--- config.mk ---
export PLATFORM = ihp-sg13g2
export DESIGN_NAME = tetris_line_clear
export DESIGN_NICKNAME = d
export VERILOG_FILES = /design/src/rtl/tetris_line_clear.sv
export SDC_FILE = /design/constraint.sdc
export NUM_CORES = 1
export LEC_CHECK = 0
export BUFFER_PORTS_ARGS = -buffer_cell sg13g2_buf_1
export CAP_MARGIN = 30
export CORE_ASPECT_RATIO = 1.1
export CORE_MARGIN = 35
export CORE_UTILIZATION = 40
export DETAILED_ROUTE_END_ITERATION = 6
export GPL_TIMING_DRIVEN = 0
export PLACE_DENSITY = 0.6
export SLEW_MARGIN = 30
export SYNTH_ARGS = -nofsm -noshare
export SYNTH_HDL_FRONTEND = slang
export SYNTH_SLANG_ARGS = --single-unit
export TNS_END_PERCENT = 1
--- constraint.sdc ---
create_clock -name clk -period 5.9 [get_ports clk]
set_input_delay 0.59 -clock clk [delete_from_list [all_inputs] [get_ports clk]]
set_output_delay 0.59 -clock clk [all_outputs]
set_load 0.005 [all_outputs]
--- src/rtl/tetris_line_clear.sv ---
// Line-clear sequencer: snapshots the playfield on piece lock, removes full rows
// bottom-up, and commits the collapsed field plus score during vertical blanking.
module tetris_line_clear #(
    parameter int ROWS = 20,
    parameter int COLS = 10
) (
    input  logic                 clk,
    input  logic                 rst,
    input  logic                 start,
    input  logic [ROWS*COLS-1:0] map_in,
    input  logic                 vblank,
    input  logic                 clear_score,
    output logic [ROWS*COLS-1:0] map_out,
    output logic [15:0]          score,
    output logic [4:0]           lines_cleared,
    output logic                 busy,
    output logic                 done,
    output logic [1:0]           fsm_state
);

    localparam int N  = ROWS * COLS;
    localparam int RW = $clog2(ROWS);
    localparam int IW = $clog2(N);

    typedef enum logic [1:0] {IDLE, SCAN, SHIFT, WAIT_VB} state_t;

    state_t          state, state_next;
    logic [N-1:0]    w, w_next, shifted;
    logic [RW-1:0]   r, r_next;
    logic [4:0]      cnt, cnt_next;
    logic [IW-1:0]   row_lsb;
    logic            row_full, shifted_full, commit;
    logic [16:0]     sum;
    logic [15:0]     score_sum;

    function automatic logic [3:0] add_for(input logic [4:0] n);
        case (n)
            5'd0:    add_for = 4'd0;
            5'd1:    add_for = 4'd1;
            5'd2:    add_for = 4'd3;
            5'd3:    add_for = 4'd5;
            default: add_for = 4'd8;
        endcase
    endfunction

    // Row r of the snapshot and of the snapshot collapsed over row r.
    always_comb begin
        shifted = w;
        for (int y = 0; y < ROWS; y++) begin
            if (y == 0)
                shifted[0 +: COLS] = '0;
            else if (y <= int'(r))
                shifted[y*COLS +: COLS] = w[(y-1)*COLS +: COLS];
        end
        row_lsb      = IW'(int'(r) * COLS);
        row_full     = &w[row_lsb +: COLS];
        shifted_full = &shifted[row_lsb +: COLS];
    end

    always_comb begin
        sum       = {1'b0, score} + 17'(add_for(cnt));
        score_sum = sum[16] ? 16'hFFFF : sum[15:0];
    end

    // SHIFT also evaluates the row it pulls into r, so each cleared row costs
    // a single extra cycle rather than a SHIFT plus a repeated SCAN.
    always_comb begin
        state_next = state;
        w_next     = w;
        r_next     = r;
        cnt_next   = cnt;
        commit     = 1'b0;
        case (state)
            IDLE: begin
                if (start) begin
                    w_next     = map_in;
                    r_next     = RW'(ROWS - 1);
                    cnt_next   = 5'd0;
                    state_next = SCAN;
                end
            end
            SCAN: begin
                if (row_full)
                    state_next = SHIFT;
                else if (r == '0)
                    state_next = WAIT_VB;
                else
                    r_next = r - RW'(1);
            end
            SHIFT: begin
                w_next   = shifted;
                cnt_next = cnt + 5'd1;
                if (shifted_full)
                    state_next = SHIFT;
                else if (r == '0)
                    state_next = WAIT_VB;
                else begin
                    r_next     = r - RW'(1);
                    state_next = SCAN;
                end
            end
            WAIT_VB: begin
                if (vblank) begin
                    commit     = 1'b1;
                    state_next = IDLE;
                end
            end
            default: state_next = IDLE;
        endcase
    end

    always_ff @(posedge clk) begin
        if (rst) begin
            state         <= IDLE;
            w             <= '0;
            r             <= RW'(ROWS - 1);
            cnt           <= 5'd0;
            map_out       <= '0;
            score         <= 16'd0;
            lines_cleared <= 5'd0;
            busy          <= 1'b0;
            done          <= 1'b0;
        end else begin
            state <= state_next;
            w     <= w_next;
            r     <= r_next;
            cnt   <= cnt_next;
            busy  <= (state_next != IDLE);
            done  <= commit;
            if (commit) begin
                map_out       <= w;
                lines_cleared <= cnt;
            end
            // A new game wins over the score of the commit in the same cycle.
            if (clear_score)
                score <= 16'd0;
            else if (commit)
                score <= score_sum;
        end
    end

    assign fsm_state = state;

endmodule

==> results of run 1 <==
==> worst min-delay path, delay by kind of cell, from the launching register on <==
kind / cells / cell delay, ns
AOI/OAI and AO/OA: 1 / 0.05
and+or+nand+nor: 1 / 0.03
DFF: 1 / 0.17
==> worst max path at each step <==
stage	startpoint	to	slack, ns	cells after the start
2_1_floorplan	r[3]	r[2]	3.76	17
3_3_place_gp	r[1]	r[3]	2.88	16
3_5_place_dp	r[0]	r[2]	-0.04	25
4_1_cts	r[1]	r[2]	0.16	24
5_1_grt	r[0]	r[0]	0.05	23
6_report	r[0]	r[0]	-0.24	23
==> final cells by class <==
cell class	count	share of cell area, %
tie	435	3.87
buffer	754	9.50
clock buffer	65	3.61
multi-input combinational	3619	47.6
sequential	435	26.1
inverter	73	0.494
clock inverter	2	0.0200
timing repair buffer	990	8.81
==> where the power goes <==
part | switching, uW | internal [uW]
logic | 1170 | 580
registers | 20.9 | 4110
clock network | 959 | 1600
total | 2150 | 6300
==> per-layer routing <==
| layer | global-route usage (%) | vias to the layer above |
|---|---|---|
| Metal5 | 2.07 | - |
| Metal4 | 7.22 | 1574 |
| Metal3 | 28.4 | 5231 |
| Metal2 | 36.7 | 21637 |
| Metal1 | - | 20179 |
==> logic make-up after synthesis <==
family          count (synthesis)
buf+inv                       827
flops                         435
xor+xnor                       16
simple gates                 1958
other cells                     1
compound gates               1272
mux                           373
==> cell usage in the layout, fill, tap and decap left out, types with 108 or more instances in the layout <==
cell,synthesis,final
buf_1,483,1469
nand2_1,670,670
nor2_1,476,476
a21oi_1,466,466
o21ai_1,445,445
dfrbpq_1,435,435
tiehi,1,435
mux2_1,230,230
nand3_1,211,211
a22oi_1,197,197
nor3_1,185,185
mux4_1,143,143
buf_4,113,113
a221oi_1,108,108
==> flip-flops by register name (all words and copies together), names as in the netlist <==
register / count
lines_cleared: 5
r: 5
cnt: 5
map_out: 200
score: 16
fsm_state: 2
w: 200
done: 1
busy: 1
==> metrics by stage <==
step,cell area (um^2),utilization (%)
global route,81600,48.5
global placement,74600,44.4
finish,81600,48.5
floorplan,71500,-
detailed placement,78600,46.8
CTS,81600,48.5
==> run_results.csv, run 1 <==
group,metric,value,unit
cells_and_area,nets,6577,
sta,final.period_utilization,104,%
yosys,yosys-top-cells-count,"670 x nand2_1, 483 x buf_1, 476 x nor2_1",
yosys,synth_ff_type,"dfrbpq_1",
floorplan,io_pins,430,
sta,fin_skew,0.0188,ns
critical_path,r2r_slack,-0.24,ns
global_route,gr-total-overflow,0,
sta,layout_min_cycle_time,6.14,ns
sta,fin_tns_setup,-1.11,ns
critical_path,r2r_cells,23,
cts,cts_setup_buffers,0,
cts,cts.path.max_buffers,3,
critical_path,cp.arrival,6.32,ns
detailed_routing,drc,0,
floorplan,std_cell_rows,113,
place,place_inst,6306,
critical_path,endpoint_kind,"flop",
yosys,synth.most_common_cell,"nand2_1",
sta,fmax,0.163,GHz
yosys,synthTopCellsByArea,"dfrbpq_1 31%, mux4_1 8.0%, nand2_1 7.1%, a21oi_1 6.2%, mux2_1 6.1%",
yosys,synth.distinct_cells,40,
detailed_routing,num_vias,48621,
yosys,syn_area_per_cell,14.0,um^2
critical_path,critPathLaunchType,"flop",
hold_path,hold_depth,2,
detailed_routing,wl_metal2,121000,um
global_route,grt_pass1_wl,450000,um
sta,whs,0.291,ns
critical_path,crit_top_cell,"buf_1",
sta,drv_fanout,0,
sta,setup_viol,6,
yosys,yosys.area_share.simple,23.8,%
yosys,yosysTopAreaCellShare,31.2,%
cells_and_area,layout.cells.non_filler,6373,
critical_path,crit_buf_inv,15,
yosys,netlist_instances,4882,
critical_path,reg2reg_from,"r[0]",
hold_path,hp-class,"flop to flop",
detailed_routing,via_per_inst,7.63,
sta,drv_slew,0,
power_and_ir_drop,p_total,8450,uW
cells_and_area,drive_above_1_share,5.71,%
run,cap_violations,0,
place,post-place-ws,-0.0420,ns
cts,ctsHoldBuffers,0,
yosys,synth.yosys.seq_area_share,31.2,%
global_route,grt_pass1_vias,44359,
cells_and_area,seq_area,21300,um^2
cts,worstSkewPairLatency,0.32,ns
cells_and_area,multi_input_area,38800,um^2
outcome,status,"complete, but fails checks",
detailed_routing,highest_layer,"Metal5",
sta,layout_setup_ws,-0.237,ns
detailed_routing,first_iter_violations,7270,
power_and_ir_drop,p_per_area,104,nW/um^2
cts,htreeDepth,3,
yosys,synth_compound_area_share,18.6,%
critical_path,crit_type,"flop to flop",
detailed_routing,wl_metal3,139000,um
critical_path,worstPathMaxFanout,8,
cells_and_area,n_fill_cell,10446,
yosys,synth-xor-area-share,0.340,%
sta,tightest_slew,0.732,ns
yosys,ys_ff_latch,435,
yosys,ys_warn_count,1,
detailed_routing,first_pass_iters,6,
cts,cts_buffers,64,
critical_path,cpPeakStageDelay,0.55,ns
yosys,synth_mux_area_share,14.1,%
outcome,violations,"setup timing",
hold_path,hp-start,"map_out[110]",
cells_and_area,synthToLayoutAreaGrowth,19.5,%
cts,cts_root_buf,"buf_16",
cts,cts_num_sinks,435,
yosys,synth_comb_area_leader,"simple AND/OR/NAND/NOR gates",
power_and_ir_drop,vdd_drop_max,6.80,mV
yosys,synth_area_leader_cell,"dfrbpq_1",
place,dp_hpwl,277000,um
floorplan,dieArea,234000,um^2
power_and_ir_drop,power_leakage,5.72,uW
floorplan,die_w,464,um
sta,relSlewSlack,70.8,%
detailed_routing,wl,343000,um
critical_path,cpMaxStageDelayCell,"buf_1",
detailed_routing,metal4_length,63300,um
floorplan,fp.coreArea,168000,um^2
cells_and_area,antenna_cells,0,
critical_path,critPathTopFamily,"buffers and inverters",
global_route,grt_max_degree,9,
hold_path,hold_path_end,"map_out[110]",
sta,hold_viol_final,0,
place,gp_congestion,0.700,
floorplan,taps,0,
floorplan,start_util,40.6,%
cts,cts_tree,"done",
critical_path,reg2reg_to,"r[0]",
place,portBuffers,428,
critical_path,worstPathRequired,6.08,ns
sta,rsz0062_at_grt,"false",
global_route,grt_usage,18.3,%
cts,clk_pin_slew,0.03,ns
detailed_routing,antenna_left,0,
detailed_routing,avgRoutedWirePerCell,53.8,um
yosys,synthesis.area,68300,um^2
floorplan,dieHeight,503,um
global_route,antenna_found_initial,2,
cts,cts_resized,2,
critical_path,path_cells,"buf_8, buf_1, buf_8, buf_1, buf_8, buf_1, buf_4, buf_1, buf_4, buf_1, buf_8, buf_1, buf_4, buf_1, mux4_1, nand3_1, a221oi_1, a21oi_1, a22oi_1, a221oi_1, buf_8, and3_2, a22oi_1",
(Power assumes the default switching activity.)
==> run 2: changes to the inputs <==
--- a/config.mk
+++ b/config.mk
@@ -11,7 +11,6 @@
 export CORE_MARGIN = 35
 export CORE_UTILIZATION = 40
 export DETAILED_ROUTE_END_ITERATION = 6
-export GPL_TIMING_DRIVEN = 0
 export PLACE_DENSITY = 0.6
 export SLEW_MARGIN = 30
 export SYNTH_ARGS = -nofsm -noshare
==> constraint.sdc (replaced) <==
create_clock -name clk -period 7.45 [get_ports clk]
set_input_delay 0.745 -clock clk [delete_from_list [all_inputs] [get_ports clk]]
set_output_delay 0.745 -clock clk [all_outputs]
set_load 0.005 [all_outputs]
==> run_results.csv, run 2 (synthesis gave the netlist of run 1 again) <==
group,metric,value,unit
sta,drv_slew,0,
detailed_routing,via_per_inst,6.96,
critical_path,cpMaxStageDelayCell,"a221oi_1",
detailed_routing,metal4_length,17500,um
floorplan,die_w,464,um
sta,fin_tns_setup,0,ns
critical_path,crit_top_cell,"buf_1",
detailed_routing,wl_metal3,103000,um
sta,hold_viol_final,0,
cells_and_area,final_cell_mix,"1,164 x buf_1, 670 x nand2_1, 476 x nor2_1",
critical_path,path_cells,"buf_1, buf_1, buf_1, buf_1, buf_1, buf_1, mux4_1, a221oi_1, a21o_1, nand2b_1, o21ai_1, nand2b_1, a221oi_1, a21oi_1, a22oi_1, a221oi_1, and3_2, a21o_1",
global_route,grt_max_degree,9,
global_route,grt_pass1_vias,39274,
detailed_routing,first_iter_violations,3581,
floorplan,fp.coreArea,168000,um^2
global_route,grt_usage,12.1,%
cts,ctsHoldBuffers,0,
detailed_routing,drc,0,
detailed_routing,wl_metal2,105000,um
cts,clk_pin_slew,0.03,ns
outcome,status,"finished clean",
cts,cts.path.max_buffers,3,
cts,cts_root_buf,"buf_16",
cells_and_area,drive_above_1_share,1.55,%
detailed_routing,antenna_left,0,
cts,cts_buffers,64,
sta,layout_min_cycle_time,3.82,ns
sta,final.period_utilization,51.2,%
power_and_ir_drop,vdd_drop_max,3.45,mV
critical_path,crit_type,"flop to flop",
cts,cts_resized,0,
place,dp_hpwl,183000,um
critical_path,worstPathRequired,7.64,ns
detailed_routing,first_pass_iters,6,
cells_and_area,nets,5998,
power_and_ir_drop,power_leakage,6.05,uW
cells_and_area,n_fill_cell,10663,
sta,setup_viol,0,
sta,relSlewSlack,70.5,%
critical_path,critPathTopFamily,"compound AO/OA/AOI/OAI gates",
floorplan,taps,0,
global_route,gr-total-overflow,0,
cells_and_area,top_regs,"map_out x200, w x200, score x16",
run,cap_violations,0,
critical_path,worstPathMaxFanout,8,
detailed_routing,wl,226000,um
cells_and_area,synthToLayoutAreaGrowth,9.98,%
cts,worstSkewPairLatency,0.31,ns
critical_path,cpPeakStageDelay,0.53,ns
cells_and_area,fin_util,44.7,%
sta,fin_skew,0.0139,ns
sta,fmax,0.262,GHz
floorplan,std_cell_rows,113,
place,gp_congestion,0.555,
cells_and_area,final_common_cell,"buf_1",
cells_and_area,antenna_cells,0,
cts,cts_tree,"done",
cts,htreeDepth,3,
sta,drv_fanout,0,
global_route,antenna_found_initial,0,
floorplan,start_util,40.6,%
critical_path,critPathLaunchType,"flop",
sta,tightest_slew,0.739,ns
cts,cts_setup_buffers,0,
detailed_routing,num_vias,40304,
floorplan,dieArea,234000,um^2
critical_path,endpoint_kind,"flop",
global_route,grt_pass1_wl,323000,um
sta,rsz0062_at_grt,"false",
critical_path,crit_buf_inv,6,
critical_path,cp.arrival,4.01,ns
floorplan,io_pins,430,
floorplan,dieHeight,503,um
place,portBuffers,429,
detailed_routing,avgRoutedWirePerCell,39.0,um
hold_path,hp-class,"flop to flop",
power_and_ir_drop,p_per_area,84.2,nW/um^2
cts,cts_num_sinks,435,
-- run 2: final timing paths --
check,startpoint,to,slack [ns],cells after the start
worst min-delay path,map_out[75],map_out[75],0.29,2
worst max register to register,r[0],r[2],3.63,18
worst min register to register,map_out[75],map_out[75],0.29,2
worst max-delay path,r[0],r[2],3.63,18
-- run 2: metal layers --
layer   track usage, %  share of wire, %  vias up
Metal5          0.0952              0.45        -
Metal4           0.772               7.7       99
Metal3            19.6                45     2303
Metal2            28.6                46    18924
Metal1               -                 -    18978
-- run 2: report_power, final --
group | switching [uW] | internal (uW)
clock network | 747 | 1270
registers | 95.1 | 3260
logic | 589 | 362
total | 1430 | 4890
-- run 2: through the flow --
step	setup slack [ns]	power, uW	cell area [um^2]	cells	hold WS [ns]
4_1_cts	3.70	6310	75100	5794	0.295
3_3_place_gp	3.88	4300	72200	5727	0.285
3_5_place_dp	3.73	4300	72200	5727	0.288
6_report	3.63	6330	75100	5794	0.292
2_1_floorplan	5.31	4020	71500	5316	0.284
5_1_grt	3.42	6500	75100	5794	0.305
-- run 2: cell type report --
type / instances / area (um^2) / area share (%)
clock buffers: 65 / 2950 / 3.92
tie cells: 435 / 3160 / 4.20
flip-flops and latches: 435 / 21300 / 28.4
inverters: 73 / 403 / 0.536
clock inverters: 2 / 16.3 / 0.0217
multi-input cells: 3619 / 38800 / 51.7
repair buffers: 1165 / 8460 / 11.3
-- run 2: worst min-delay path, stage by stage, from the launching register on --
cell	delay [ns]
dfrbpq_1	0.17
nand2_1	0.03
a21oi_1	0.05
==> run 3: changes to the inputs <==
--- a/config.mk
+++ b/config.mk
@@ -11,7 +11,7 @@
 export CORE_MARGIN = 35
 export CORE_UTILIZATION = 40
 export DETAILED_ROUTE_END_ITERATION = 6
-export PLACE_DENSITY = 0.6
+export PLACE_DENSITY = 0.62
 export SLEW_MARGIN = 30
 export SYNTH_ARGS = -nofsm -noshare
 export SYNTH_HDL_FRONTEND = slang
==> constraint.sdc (replaced) <==
create_clock -name clk -period 3.4 [get_ports clk]
set_input_delay 0.34 -clock clk [delete_from_list [all_inputs] [get_ports clk]]
set_output_delay 0.34 -clock clk [all_outputs]
set_load 0.005 [all_outputs]
==> run_results.csv, run 3 (synthesis gave the netlist of run 1 again) <==
group,metric,value,unit
outcome,status,"finished clean",
critical_path,cpPeakStageDelay,0.51,ns
detailed_routing,antenna_left,0,
cts,cts_root_buf,"buf_16",
hold_path,hold_depth,3,
detailed_routing,wl,227000,um
sta,rsz0062_at_grt,"false",
critical_path,cpMaxStageDelayCell,"xnor2_1",
power_and_ir_drop,p_per_area,183,nW/um^2
cts,cts_tree,"done",
cells_and_area,antenna_cells,0,
place,dp_hpwl,184000,um
global_route,gr-total-overflow,0,
critical_path,worstPathRequired,3.56,ns
cells_and_area,fin_util,45.1,%
sta,tightest_slew,0.995,ns
critical_path,reg2reg_to,"r[1]",
place,dpl_cell_area,72900,um^2
place,place_inst,5804,
critical_path,crit_buf_inv,4,
sta,drv_slew,0,
global_route,grt_usage,12.1,%
floorplan,io_pins,430,
power_and_ir_drop,vdd_drop_max,6.65,mV
critical_path,critPathTopFamily,"compound AO/OA/AOI/OAI gates",
floorplan,fp.coreArea,168000,um^2
sta,setup_viol,0,
critical_path,cp.arrival,3.38,ns
cells_and_area,final_common_cell,"buf_1",
sta,layout_min_cycle_time,3.22,ns
global_route,grt_pass1_wl,323000,um
cts,worstSkewPairLatency,0.32,ns
floorplan,taps,0,
sta,relSlewSlack,60.3,%
critical_path,critPathLaunch,"r[2]",
sta,fin_skew,0.0130,ns
cts,cts_num_sinks,435,
global_route,grt_pass1_vias,39416,
sta,final.period_utilization,94.7,%
sta,drv_fanout,0,
global_route,antenna_found_initial,1,
critical_path,path_cells,"buf_1, and2_1, xnor2_1, buf_4, buf_1, nand4_1, nand2_1, and2_1, o21ai_1, a221oi_1, o21ai_1, a22oi_1, a221oi_1, buf_2, and3_1, a221oi_1",
critical_path,reg2reg_from,"r[2]",
critical_path,r2r_slack,0.18,ns
place,gp_congestion,0.585,
critical_path,cp_num_cells,16,
critical_path,critPathLaunchType,"flop",
sta,fin_tns_setup,0,ns
hold_path,hp-class,"input pin to flop",
sta,hold_viol_final,0,
cells_and_area,drive_above_1_share,2.40,%
critical_path,worstPathMaxFanout,8,
cells_and_area,nets,6076,
detailed_routing,first_iter_violations,3876,
global_route,grt_max_degree,9,
sta,fmax,0.311,GHz
detailed_routing,wl_metal3,101000,um
floorplan,std_cell_rows,113,
detailed_routing,metal4_length,18300,um
detailed_routing,drc,0,
power_and_ir_drop,power_leakage,6.01,uW
place,portBuffers,429,
detailed_routing,avgRoutedWirePerCell,38.6,um
run,cap_violations,0,
cts,htreeDepth,3,
cts,cts_buffers,64,
critical_path,endpoint_kind,"flop",
critical_path,crit_type,"flop to flop",
critical_path,endpoint,"r[1]",
floorplan,start_util,40.6,%
cells_and_area,top_regs,"map_out x200, w x200, score x16",
cells_and_area,layout.cells.non_filler,5872,
detailed_routing,via_per_inst,6.98,
power_and_ir_drop,p_total,13900,uW
detailed_routing,first_pass_iters,5,
critical_path,r2r_cells,16,
cells_and_area,final_cell_mix,"1,191 x buf_1, 670 x nand2_1, 476 x nor2_1",
detailed_routing,num_vias,40987,
floorplan,dieArea,234000,um^2
cts,clk_pin_slew,0.03,ns
floorplan,die_w,464,um
detailed_routing,wl_metal2,106000,um
cts,cts.path.max_buffers,3,
cells_and_area,synthToLayoutAreaGrowth,11.0,%
critical_path,crit_top_cell,"a221oi_1",
cells_and_area,stdcell_area,75800,um^2
floorplan,dieHeight,503,um
run 3: cell types whose count changed in the layout (fill, tap and decap cells not counted):
cell	delta
buf_4	+7
buf_8	+1
buf_2	+43
buf_1	+27
run 3: where the power goes:
part | internal (uW) | total (uW) | switching [uW]
Combinational | 805 | 2090 | 1290
Clock | 2780 | 4410 | 1620
Sequential | 7140 | 7350 | 212
run 3: worst min-delay path by stage:
stage	startpoint	slack [ns]	endpoint
floorplan	cnt[4]	0.28	lines_cleared[4]
global placement	w[95]	0.28	map_out[95]
detailed placement	map_out[29]	0.29	map_out[29]
CTS	map_in[1]	0.12	w[1]
global route	map_in[1]	0.1	w[1]
finish	map_in[61]	0.22	w[61]
run 3: worst register-to-register path, delay by kind of cell (launching register included):
kind / cells / stage delay (ns)
compound gates: 6 / 0.84
xor+xnor: 1 / 0.51
buf+inv: 4 / 0.77
flops: 1 / 0.28
simple gates: 5 / 0.67
run 3: metrics by stage:
stage                     hold WS (ns)  setup WS [ns]
final                            0.219          0.181
after global routing            0.0980         0.0584
after CTS                        0.120          0.242
after detailed placement         0.286          0.272
after global placement           0.281          0.381
after floorplan                  0.284           1.26
run 3: cell type report:
class                      count  area (um^2)
clock buffer                  65         2950
clock inverter                 2         16.3
fill                       10658        92300
inverter                      73          403
multi-input combinational   3619        38800
sequential                   435        21300
tie                          435         3160
timing repair buffer        1243         9170
run 3: timing repair:
action / 4_1_cts / 5_1_grt
gates resized for setup: 0 / 0
hold buffers: 0 / 0
setup buffers: 0 / 1
setup endpoints to repair: 0 / 5
run 3: layer usage:
layer	track usage [%]	share of wire, %	vias up
Metal5	0.127	0.64	-
Metal4	0.965	8.1	130
Metal3	19.3	44	2364
Metal2	29.0	47	19336
Metal1	-	-	19157
